**src/rtl/fractal_pkg.sv**
```systemverilog
// Shared sizing defaults and collector state type for the
// Mandelbrot core dispatcher.
package fractal_pkg;

  localparam int NUM_CORES = 10;
  localparam int JOB_W     = 32;
  localparam int RES_W     = 16;
  localparam int IDX_W     = 4;

  typedef enum logic {
    IDLE,
    HOLD
  } coll_state_e;

endpackage

```
**src/rtl/priority_encoder.sv**
```systemverilog
// Lowest-set-bit priority encoder with an any-bit-set flag.
module priority_encoder #(
  parameter int W  = 10,
  parameter int IW = 4
) (
  input  logic [W-1:0]  req_i,
  output logic [IW-1:0] idx_o,
  output logic          any_o
);

  always_comb begin
    idx_o = '0;
    any_o = |req_i;
    for (int i = W - 1; i >= 0; i--) begin
      if (req_i[i]) idx_o = IW'(i);
    end
  end

endmodule

```
**src/rtl/core_dispatcher.sv**
```systemverilog
// Dispatches pixel jobs to iteration cores and drains results round-robin.
// Optional DISPATCH_STATS_EN adds job/result/stall counters.
module core_dispatcher
  import fractal_pkg::*;
#(
  parameter int NUM_CORES = fractal_pkg::NUM_CORES,
  parameter int JOB_W     = fractal_pkg::JOB_W,
  parameter int RES_W     = fractal_pkg::RES_W,
  parameter int IDX_W     = fractal_pkg::IDX_W
) (
  input  logic                       clk,
  input  logic                       rst_n,
  input  logic                       enable,
  input  logic                       job_valid,
  output logic                       job_ready,
  input  logic [JOB_W-1:0]           job_data,
  output logic [NUM_CORES-1:0]       core_start,
  output logic [JOB_W-1:0]           core_job,
  input  logic [NUM_CORES-1:0]       core_done,
  input  logic [NUM_CORES*RES_W-1:0] core_result,
  output logic [NUM_CORES-1:0]       core_ack,
  output logic                       res_valid,
  input  logic                       res_ready,
  output logic [RES_W-1:0]           res_data,
  output logic [IDX_W-1:0]           res_core,
  output logic                       all_idle
`ifdef DISPATCH_STATS_EN
  ,
  output logic [31:0]                stat_jobs,
  output logic [31:0]                stat_results,
  output logic [31:0]                stat_stalls
`endif
);

  coll_state_e state_q, state_d;

  logic [NUM_CORES-1:0] busy_q, busy_d;
  logic [NUM_CORES-1:0] start_q, start_d;
  logic [NUM_CORES-1:0] ack_q, ack_d;
  logic [JOB_W-1:0]     job_q, job_d;
  logic [IDX_W-1:0]     rr_q, rr_d;
  logic [IDX_W-1:0]     core_q, core_d;
  logic [RES_W-1:0]     data_q, data_d;
  logic                 valid_q, valid_d;
  logic                 idle_q, idle_d;

  logic [NUM_CORES-1:0] free, cand, cand_rot;
  logic [IDX_W-1:0]     sel, rot_idx, pick;
  logic [RES_W-1:0]     pick_data;
  logic                 any_free, any_cand, accept;

  // Both operands are below NUM_CORES, so one subtraction wraps.
  function automatic logic [IDX_W-1:0] wrap_add(
    input logic [IDX_W-1:0] a,
    input logic [IDX_W-1:0] b
  );
    logic [IDX_W:0] s;
    s = {1'b0, a} + {1'b0, b};
    if (s >= (IDX_W+1)'(NUM_CORES)) s = s - (IDX_W+1)'(NUM_CORES);
    return s[IDX_W-1:0];
  endfunction

  assign free      = ~busy_q;
  assign job_ready = enable & any_free;
  assign accept    = job_valid & job_ready;
  assign cand      = core_done & busy_q;

  priority_encoder #(
    .W  (NUM_CORES),
    .IW (IDX_W)
  ) u_disp_pe (
    .req_i (free),
    .idx_o (sel),
    .any_o (any_free)
  );

  always_comb begin
    cand_rot = '0;
    for (int k = 0; k < NUM_CORES; k++) begin
      cand_rot[k] = cand[wrap_add(IDX_W'(k), rr_q)];
    end
  end

  priority_encoder #(
    .W  (NUM_CORES),
    .IW (IDX_W)
  ) u_rr_pe (
    .req_i (cand_rot),
    .idx_o (rot_idx),
    .any_o (any_cand)
  );

  assign pick = wrap_add(rot_idx, rr_q);

  always_comb begin
    pick_data = '0;
    for (int i = 0; i < NUM_CORES; i++) begin
      if (pick == IDX_W'(i)) pick_data = core_result[i*RES_W +: RES_W];
    end
  end

  always_comb begin
    state_d = state_q;
    busy_d  = busy_q;
    start_d = '0;
    ack_d   = '0;
    job_d   = job_q;
    rr_d    = rr_q;
    core_d  = core_q;
    data_d  = data_q;
    valid_d = valid_q;
    unique case (state_q)
      IDLE: begin
        if (any_cand) begin
          core_d  = pick;
          data_d  = pick_data;
          valid_d = 1'b1;
          state_d = HOLD;
        end
      end
      HOLD: begin
        if (res_ready) begin
          ack_d          = NUM_CORES'(1) << core_q;
          busy_d[core_q] = 1'b0;
          rr_d           = wrap_add(core_q, IDX_W'(1));
          valid_d        = 1'b0;
          state_d        = IDLE;
        end
      end
      default: state_d = IDLE;
    endcase
    // The acked core is still busy here, so sel never collides with it.
    if (accept) begin
      start_d = NUM_CORES'(1) << sel;
      busy_d  = busy_d | start_d;
      job_d   = job_data;
    end
    idle_d = (busy_d == '0) & ~valid_d;
  end

  always_ff @(posedge clk or negedge rst_n) begin
    if (!rst_n) begin
      state_q <= IDLE;
      busy_q  <= '0;
      start_q <= '0;
      ack_q   <= '0;
      job_q   <= '0;
      rr_q    <= '0;
      core_q  <= '0;
      data_q  <= '0;
      valid_q <= 1'b0;
      idle_q  <= 1'b1;
    end else begin
      state_q <= state_d;
      busy_q  <= busy_d;
      start_q <= start_d;
      ack_q   <= ack_d;
      job_q   <= job_d;
      rr_q    <= rr_d;
      core_q  <= core_d;
      data_q  <= data_d;
      valid_q <= valid_d;
      idle_q  <= idle_d;
    end
  end

  assign core_start = start_q;
  assign core_ack   = ack_q;
  assign core_job   = job_q;
  assign res_valid  = valid_q;
  assign res_data   = data_q;
  assign res_core   = core_q;
  assign all_idle   = idle_q;

`ifdef DISPATCH_STATS_EN
  logic [31:0] jobs_q, results_q, stalls_q;

  always_ff @(posedge clk or negedge rst_n) begin
    if (!rst_n) begin
      jobs_q    <= '0;
      results_q <= '0;
      stalls_q  <= '0;
    end else begin
      if (accept) jobs_q <= jobs_q + 32'd1;
      if (valid_q & res_ready) results_q <= results_q + 32'd1;
      if (job_valid & ~job_ready) stalls_q <= stalls_q + 32'd1;
    end
  end

  assign stat_jobs    = jobs_q;
  assign stat_results = results_q;
  assign stat_stalls  = stalls_q;
`endif

endmodule

```
**config.mk**
```make
export PLATFORM = asap7
export DESIGN_NAME = core_dispatcher
export DESIGN_NICKNAME = d
export VERILOG_FILES = /design/src/rtl/fractal_pkg.sv /design/src/rtl/priority_encoder.sv /design/src/rtl/core_dispatcher.sv
export SDC_FILE = /design/constraint.sdc
export NUM_CORES = 1
export LEC_CHECK = 0
export ABC_AREA = 1
export BUFFER_PORTS_ARGS = -buffer_cell BUFx2_ASAP7_75t_R
export CAP_MARGIN = 10
export CORE_MARGIN = 1
export CORE_UTILIZATION = 26
export CORNER = TC
export CTS_BUF_LIST = BUFx4_ASAP7_75t_R BUFx8_ASAP7_75t_R BUFx16f_ASAP7_75t_R
export DETAILED_ROUTE_END_ITERATION = 6
export HOLD_SLACK_MARGIN = 8.0
export PLACE_DENSITY = 0.48
export SLEW_MARGIN = 0
export SYNTH_ARGS = -nofsm -noshare
export SYNTH_HDL_FRONTEND = slang
export SYNTH_SLANG_ARGS = --single-unit
```
**constraint.sdc**
```tcl
# times in ps, capacitances in fF
create_clock -name clk -period 720 [get_ports clk]
set_clock_uncertainty 15 [all_clocks]
set_input_delay 36 -clock clk [delete_from_list [all_inputs] [get_ports clk]]
set_output_delay 36 -clock clk [all_outputs]
set_load 2 [all_outputs]
```
==> flow_metrics.py, run 1 <==
metrics = {
    "floorplan": {
        "ioPinCount": 282,
        "core-area_um2": 507,
        "die_y_um": 24.7,
        "start_util_pct": 26.3,
        "fp.dieW_um": 24.7,
        "rows": 83,
        "die-area_um2": 608,
    },
    "setup_path": {
        "crit_path_frequent_cell": "AOI21x1",
        "startpoint_type": "flip-flop",
        "end_kind": "flip-flop",
        "crit_path_top_delay_cell": "DFFASRHQNx1",
        "cpPeakStageDelay_ps": 66,
        "critPathKind": "flip-flop to flip-flop",
        "crit_buf_inv": 7,
        "worstPathMaxFanout": 27,
        "worstPathRequired_ps": 756,
        "critical_path.top_delay_family": "compound AO/OA/AOI/OAI gates",
        "worstPathArrival_ps": 734,
    },
    "sta": {
        "min_period_over_period_pct": 96.9,
        "slew_viol_final": 0,
        "setup_ws_ps": 22.0,
        "relSlewSlack_pct": 27.4,
        "worstMarginPinSlew_ps": 232,
        "rsz0062_at_grt": "yes",
        "setup_tns_ps": 0,
        "finalHoldViolCount": 0,
        "layout_min_cycle_time_ps": 698,
        "fmax_mhz": 1430,
        "whs_ps": 9.00,
        "finalSetupViolations": 0,
    },
    "final_layout": {
        "layout-drive-gt1-share_pct": 38.7,
        "most-common-layout-cells": "BUFx2 (416), NAND3x1 (168), INVx1 (158), NOR2x1 (138)",
        "area_delta_synth_final_pct": 34.3,
        "nets": 1792,
        "final_common_cell": "BUFx2",
        "diodes": 0,
        "final_area_um2": 179,
    },
    "drt": {
        "drcViolationCount": 0,
        "num_vias": 11200,
        "ant_nets": 0,
        "wl_mm": 3.93,
        "wl_per_cell_um": 2.24,
        "dr.pass1.iters": 4,
        "detailedRoute.firstIterationViolations": 158,
        "route.m3.wl_mm": 1.81,
        "wl_m4_um": 435,
        "wl_m2_mm": 1.59,
        "viasPerCell": 6.37,
    },
    "status": {
        "outcome": "finished, final reports clean",
    },
    "synthesis": {
        "synth_area_um2": 133,
        "synth.distinct_cells": 41,
        "synth_seq_cells": 89,
        "seq_area_frac_synth_pct": 25.3,
        "yosys_warnings": 1,
        "syn-instance-count": 1030,
        "synthArstFlopShare_pct": 100,
        "synthFlopType": "DFFASRHQNx1",
        "postSynthAreaPerCell_um2": 0.130,
    },
    "global_route": {
        "grt_pass1_wl_mm": 5.96,
        "grt_max_degree": 65,
        "track_usage_pct": 7.78,
        "grt_pass1_vias": 10600,
        "overflow": 0,
    },
    "placed_design": {
        "numPortBuffers": 281,
        "place_ws_ps": -58.0,
        "dp_hpwl_mm": 3.24,
        "finalWeightedCongestion": 0.571,
        "placed_area_um2": 164,
    },
    "clocking": {
        "cts_tree": "done",
        "cts.sinks": 89,
        "clkLatencyLatePin_ps": 58,
        "htree_levels": 3,
        "clkSlewWorstSetupHoldPaths_ps": 20,
        "cts_buffers": 9,
        "clk_path_buf_depth": 2,
        "cts_root_buffer": "BUFx8",
    },
    "min_path": {
        "hold_path_class": "input port to flip-flop",
    },
    "run": {
        "maxCapViolCount": 0,
    },
}
[layout make-up]
type	instances	area (um2)
Sequential cell	89	33.7
Tap cell	166	4.84
Clock buffer	10	1.75
Multi-Input combinational cell	712	86.1
Clock inverter	6	0.612
Tie cell	89	3.89
Timing Repair Buffer	513	40.7
Fill cell	2457	328
Inverter	169	7.61
[per-stage QoR]
stage	util, %	std cells
2_1_floorplan	-	1118
3_3_place_gp	32.3	1582
3_5_place_dp	32.3	1582
4_1_cts	34.7	1735
5_1_grt	35.3	1754
6_report	35.3	1754
[tightest hold or removal path: stages]
cell and delay [ps]:
BUFx2 16, NAND3x1 13, NAND2x1 10, NOR3x1 12, AOI21x1 11
[timing repair]
item,4_1_cts,5_1_grt
endpoints found under the setup margin,16,16
cloned,0,1
hold endpoints to repair,96,1
setup buffers,2,17
hold buffers,135,1
pin swaps,1,9
gates resized for setup,0,29
[kinds of logic (layout without fill, tap and decap cells)]
| kind of cell | Yosys count | after routing | synth area share (%) |
|---|---|---|---|
| compound gates | 230 | 230 | 19.0 |
| xor+xnor | 8 | 8 | 0.973 |
| fa+ha+maj | 2 | 2 | 0.306 |
| buf+inv | 228 | 698 | 10.8 |
| flops | 89 | 89 | 25.3 |
| other cells | 1 | 89 | 0.0328 |
| simple gates | 472 | 472 | 43.5 |
[routing by layer]
layer | up-vias | track usage, % | share of wire, %
M1 | 4357 | - | -
M5 | 0 | 1.37 | 2.4
M2 | 6071 | 18.0 | 40
M6 | 0 | 0 | 0
M7 | - | 0 | 0
M4 | 107 | 3.81 | 11
M3 | 630 | 14.9 | 46
[sequential cells by signal, summed over array words and instances (netlist names)]
| name | cells |
|---|---|
| core_job | 32 |
| res_data | 16 |
| busy_q | 10 |
| core_ack | 10 |
| core_start | 10 |
| res_core | 4 |
| rr_q | 4 |
| all_idle | 1 |
| res_valid | 1 |
| state_q | 1 |
[path summary, 6_finish.rpt]
path,start,to,slack (ps),depth (start not counted)
setup / recovery,rr_q[0],res_data[13],22,27
hold / removal,core_result[107],res_data[11],9,5
min in group asynchronous,rst_n,busy_q[5],12,3
setup reg to reg,rr_q[0],res_data[13],22,27
max in group asynchronous,rst_n,core_job[8],564,4
hold reg to reg,res_data[6],res_data[6],54,3
[cell usage after synthesis (5+ instances only)]
cell type,instances,area (um2)
AND2x2,20,1.75
NOR3x1,19,3.05
INVx1,160,7.00
NAND2x1,59,5.16
OAI22x1,8,1.17
AOI21x1,75,8.75
NOR2x1,139,12.2
AO21x1,60,5.25
OAI21x1,69,8.05
DFFASRHQNx1,89,33.7
BUFx6f,8,1.17
BUFx2,30,2.19
NAND3x2,10,2.92
NAND2x2,5,0.729
NAND3x1,170,27.3
AND3x1,29,2.54
BUFx12f,9,2.36
OA21x2,8,0.816
XOR2x2,5,0.802
NOR2x2,7,1.02
INVx2,7,0.408
BUFx3,8,0.700
Power of run 1 is not shown: default switching activity piles up to over one toggle a cycle in this logic, so the estimate is an artifact.
==> inputs of run 2 (changes only) <==
- ABC_AREA: 1 -> not set
- PLACE_DENSITY: 0.48 -> 0.5
==> flow_metrics.py, run 2 <==
metrics = {
    "synthesis": {
        "seq_area_frac_synth_pct": 32.0,
        "netlist_top_cells_area": "DFFASRHQNx1 (32%), AND2x2 (5.7%), AND3x1 (5.1%)",
        "synthArstFlopShare_pct": 100,
        "synth_top_cell_by_area": "DFFASRHQNx1",
        "yosys_warnings": 1,
        "yosysTopAreaCellShare_pct": 32.0,
        "synth-compound-area-share_pct": 30.4,
        "synth_area_um2": 105,
        "synthFlopType": "DFFASRHQNx1",
        "synth_comb_area_leader": "compound AO/OA/AOI/OAI gates",
        "yosys.area_share.simple_pct": 25.9,
        "ys_top_cells_by_count": "INVx1 (118), DFFASRHQNx1 (89), AND2x2 (69)",
        "synthAdderAreaFrac_pct": 0.636,
        "synthXorXnorAreaFrac_pct": 1.38,
        "synth.most_common_cell": "INVx1",
        "syn-instance-count": 824,
        "postSynthAreaPerCell_um2": 0.128,
        "synth_seq_cells": 89,
        "synth.distinct_cells": 46,
    },
    "setup_path": {
        "cp_num_cells": 24,
        "startpoint_type": "flip-flop",
        "path_cells": "BUFx6f > BUFx12f > OR3x1 > AND2x2 > AO32x1 > OA33x2 > AND3x1 > OA31x2 > OA21x2 > INVx3 > MAJx2 > MAJx2 > INVx2 > FAx1 > BUFx3 > NOR2x1 > AND2x2 > OA211x2 > AOI21x1 > AOI22x1 > BUFx3 > AND2x4 > AO221x1 > OA31x2",
        "critPathKind": "flip-flop to flip-flop",
        "worstSetupEndpoint": "res_data[11]",
        "worstPathMaxFanout": 10,
        "r2r_end": "res_data[11]",
        "cpPeakStageDelay_ps": 81,
        "end_kind": "flip-flop",
        "critical_path.top_delay_family": "compound AO/OA/AOI/OAI gates",
        "crit_buf_inv": 6,
        "reg2reg_depth": 24,
        "r2r-start": "rr_q[0]",
        "crit_start": "rr_q[0]",
        "worstPathRequired_ps": 756,
        "worstPathArrival_ps": 829,
        "r2r_slack_ps": -72,
        "crit_path_top_delay_cell": "DFFASRHQNx1",
    },
    "clocking": {
        "cts_root_buffer": "BUFx4",
        "htree_levels": 3,
        "clkLatencyLatePin_ps": 68,
        "clkSlewWorstSetupHoldPaths_ps": 32,
        "cts.sinks": 89,
        "cts_tree": "done",
        "clk_path_buf_depth": 2,
        "cts_buffers": 9,
    },
    "placed_design": {
        "finalWeightedCongestion": 0.587,
        "numPortBuffers": 281,
        "dp_hpwl_mm": 3.16,
        "place_ws_ps": -70.0,
    },
    "final_layout": {
        "final_common_cell": "BUFx2",
        "nets": 1689,
        "largest_reg_flops": 32,
        "area_delta_synth_final_pct": 51.3,
        "most-common-layout-cells": "BUFx2 (469), BUFx3 (120), INVx1 (117), DFFASRHQNx1 (89), TIEHIx1 (89)",
        "diodes": 0,
        "layout-drive-gt1-share_pct": 57.1,
    },
    "sta": {
        "setup_ws_ps": -72.2,
        "layout_min_cycle_time_ps": 792,
        "fmax_mhz": 1260,
        "worstMarginPinSlew_ps": 234,
        "relSlewSlack_pct": 26.8,
        "slew_viol_final": 0,
        "finalSetupViolations": 16,
        "min_period_over_period_pct": 110,
        "whs_ps": 12.6,
        "rsz0062_at_grt": "yes",
        "finalHoldViolCount": 0,
    },
    "floorplan": {
        "die-area_um2": 490,
        "rows": 74,
        "ioPinCount": 282,
        "core-area_um2": 401,
        "fp.dieW_um": 22.1,
        "die_y_um": 22.1,
        "start_util_pct": 26.3,
    },
    "global_route": {
        "grt_max_degree": 61,
        "overflow": 0,
        "grt_pass1_vias": 10500,
        "grt_pass1_wl_mm": 5.93,
        "track_usage_pct": 9.79,
    },
    "drt": {
        "num_vias": 11500,
        "drcViolationCount": 0,
        "ant_nets": 0,
        "detailedRoute.firstIterationViolations": 249,
        "wl_per_cell_um": 2.51,
        "dr.pass1.iters": 5,
        "wl_mm": 4.09,
        "viasPerCell": 7.02,
    },
    "run": {
        "maxCapViolCount": 0,
    },
    "min_path": {
        "hold_path_class": "input port to flip-flop",
    },
    "status": {
        "outcome": "complete, but fails checks",
        "violations": "negative setup slack",
    },
}
-- run 2: how the worst min path moves through the flow --
stage                     from           end  slack, ps  cells past startpoint
2_1_floorplan            rst_n      all_idle         -6                      0
4_1_cts        core_result[17]   res_data[1]          8                      4
3_3_place_gp       job_data[6]   core_job[6]         49                      2
6_report       core_result[50]   res_data[2]         13                      4
5_1_grt        core_result[28]  res_data[12]          8                      4
3_5_place_dp      job_data[29]  core_job[29]         49                      2
-- run 2: kinds of logic after synthesis --
family	after synthesis
other	1
and+or+nand+nor	294
DFF	89
AOI/OAI and AO/OA	248
xor gates and xnor gates	9
adders and majority gates	4
buffers and inverters	179
-- run 2: worst register-to-register path, stage delays in order (launching register included) --
cell,delay (ps)
DFFASRHQNx1,81
BUFx6f,33
BUFx12f,21
OR3x1,35
AND2x2,28
AO32x1,36
OA33x2,43
AND3x1,20
OA31x2,28
OA21x2,28
INVx3,9
MAJx2,25
MAJx2,25
INVx2,8
FAx1,62
BUFx3,26
NOR2x1,12
AND2x2,20
OA211x2,27
AOI21x1,16
AOI22x1,46
BUFx3,37
AND2x4,28
AO221x1,35
OA31x2,31
-- run 2: repair_timing --
item / CTS / global route
endpoints found under the hold margin: 116 / 5
hold buffers: 183 / 7
cloned: 2 / 0
pin swaps: 7 / 2
setup buffers: 8 / 1
endpoints found under the setup margin: 16 / 17
-- run 2: cell type report --
class                      count  area (um2)
multi-input combinational    556        62.0
tap                          148        4.32
inverter                     122        5.45
timing repair buffer         613        48.3
clock inverter                 6       0.831
sequential                    89        33.7
fill                        2075         242
clock buffer                  10        1.09
tie                           89        3.89
-- run 2: routing by layer --
| metal | share of wire, % | routed length, um | GRT usage [%] |
|---|---|---|---|
| M2 | 37 | 1510 | 23.1 |
| M3 | 44 | 1780 | 18.0 |
| M4 | 13 | 516 | 3.36 |
| M5 | 6.8 | 280 | 3.70 |
| M6 | 0 | 0 | 0 |
| M7 | 0 | 0 | 0 |
-- run 2: stage by stage --
step / cell area (um2) / std cells / setup TNS [ps] / utilization (%)
after global routing: 160 / 1633 / -1525 / 39.8
final: 160 / 1633 / -1090 / 39.8
after floorplan: 110 / 912 / -1362 / -
after CTS: 159 / 1625 / -1014 / 39.6
after detailed placement: 142 / 1416 / -1062 / 35.4
after global placement: 142 / 1416 / -963 / 35.4
Power of run 2 is left out for the same reason.
==> inputs of run 3 (changes only) <==
- PLACE_DENSITY: 0.5 -> 0.54
==> flow_metrics.py, run 3 (synthesized netlist as in run 2, its figures left out) <==
metrics = {
    "setup_path": {
        "cpPeakStageDelay_ps": 72,
        "worstPathRequired_ps": 757,
        "crit_buf_inv": 7,
        "crit_path_frequent_cell": "BUFx6f",
        "startpoint_type": "flip-flop",
        "crit_path_top_delay_cell": "DFFASRHQNx1",
        "critPathKind": "flip-flop to flip-flop",
        "end_kind": "flip-flop",
        "worstPathMaxFanout": 8,
        "critical_path.top_delay_family": "compound AO/OA/AOI/OAI gates",
        "worstPathArrival_ps": 811,
    },
    "global_route": {
        "grt_max_degree": 58,
        "overflow": 0,
        "track_usage_pct": 9.84,
        "grt_pass1_wl_mm": 5.99,
        "grt_pass1_vias": 10600,
    },
    "status": {
        "violations": "negative setup slack",
        "outcome": "complete, but fails checks",
    },
    "clocking": {
        "clkLatencyLatePin_ps": 69,
        "clk_path_buf_depth": 2,
        "cts_tree": "done",
        "cts_buffers": 9,
        "cts_root_buffer": "BUFx4",
        "clkSlewWorstSetupHoldPaths_ps": 29,
        "htree_levels": 3,
        "cts.sinks": 89,
    },
    "floorplan": {
        "die-area_um2": 490,
        "core-area_um2": 401,
        "rows": 74,
        "start_util_pct": 26.3,
        "die_y_um": 22.1,
        "ioPinCount": 282,
        "fp.dieW_um": 22.1,
    },
    "sta": {
        "min_period_over_period_pct": 107,
        "rsz0062_at_grt": "yes",
        "finalSetupViolations": 17,
        "worstMarginPinSlew_ps": 237,
        "finalHoldViolCount": 0,
        "layout_min_cycle_time_ps": 774,
        "setup_tns_ps": -769,
        "fmax_mhz": 1290,
        "setup_ws_ps": -53.5,
        "relSlewSlack_pct": 25.9,
        "slew_viol_final": 0,
    },
    "final_layout": {
        "nets": 1701,
        "diodes": 0,
        "area_delta_synth_final_pct": 53.0,
        "most-common-layout-cells": "BUFx2 (462), BUFx3 (127), INVx1 (115), DFFASRHQNx1 (89), TIEHIx1 (89)",
        "final_common_cell": "BUFx2",
        "fillers": 1987,
        "largest_reg_flops": 32,
        "layout-drive-gt1-share_pct": 57.9,
    },
    "placed_design": {
        "finalWeightedCongestion": 0.601,
        "numPortBuffers": 281,
        "dp_hpwl_mm": 3.16,
    },
    "drt": {
        "highest_layer": "M6",
        "wl_per_cell_um": 2.52,
        "drcViolationCount": 0,
        "detailedRoute.firstIterationViolations": 302,
        "wl_m4_um": 516,
        "wl_m2_mm": 1.53,
        "ant_nets": 0,
        "num_vias": 11600,
        "viasPerCell": 7.08,
        "dr.pass1.iters": 5,
        "wl_mm": 4.14,
        "route.m3.wl_mm": 1.80,
    },
    "min_path": {
        "hold_path_class": "input port to flip-flop",
    },
    "run": {
        "maxCapViolCount": 0,
    },
}
-- run 3: cell count changes in the layout (fill, tap and decap cells not counted), moves of 2 or more --
cell and change:
INVx1 -2, BUFx4 +2, BUFx6f +12, BUFx3 +7, BUFx2 -7, AND3x2 +2
INVx4 -2, AND3x1 -2, INVx6 -2, NOR2x1 -2, NOR2x2 +2, INVx2 +3
INVx3 +2
-- run 3: cell type report --
type | count | area, um2 | share of cell area (%)
Clock buffer | 11 | 1.12 | 0.696
Clock inverter | 5 | 0.379 | 0.235
Inverter | 122 | 5.48 | 3.40
Multi-Input combinational cell | 557 | 62.4 | 38.7
Sequential cell | 89 | 33.7 | 20.9
Tap cell | 148 | 4.32 | 2.67
Tie cell | 89 | 3.89 | 2.41
Timing Repair Buffer | 624 | 50.0 | 31.0
-- run 3: worst reg2reg max path: cells and delay by family (launching register included) --
kind	cells	stage delay, ps
buffers and inverters	7	145
AND/OR/NAND/NOR	4	107
XOR/XNOR	1	33
flip-flops	1	72
AO/OA/AOI/OAI	11	295
adder cells (fa/ha/maj)	3	91
-- run 3: final timing paths --
check,cells past startpoint,from,slack (ps),to
worst max register to register,26,rr_q[0],-54,res_data[13]
max in group asynchronous,5,rst_n,600,all_idle
worst min-delay path,4,core_result[99],13,res_data[3]
worst min register to register,2,core_job[16],54,core_job[16]
worst max-delay path,26,rr_q[0],-54,res_data[13]
min in group asynchronous,5,rst_n,24,core_job[19]
-- run 3: stage by stage --
step	instance area [um2]	utilization, %	setup WS (ps)	hold slack, ps	cells
floorplan	110	-	-86.9	-5.67	912
global placement	143	35.6	-87.9	48.9	1421
detailed placement	143	35.6	-91.8	49.0	1421
CTS	160	39.8	-56.1	8.02	1632
global route	161	40.2	-70.5	8.15	1645
finish	161	40.2	-53.5	12.9	1645
-- run 3: what timing repair did --
action | CTS | global route
cloned | 6 | 2
setup endpoints to repair | 18 | 18
hold buffers | 176 | 6
pin swaps | 48 | 38
setup buffers | 14 | 5
hold endpoints to repair | 114 | 6
-- run 3: metal layers --
layer	GRT usage, %	vias up
M7	0	-
M6	0	0
M5	3.87	4
M4	3.13	255
M3	18.0	975
M2	23.5	6172
M1	-	4242
Power of run 3 is left out for the same reason.
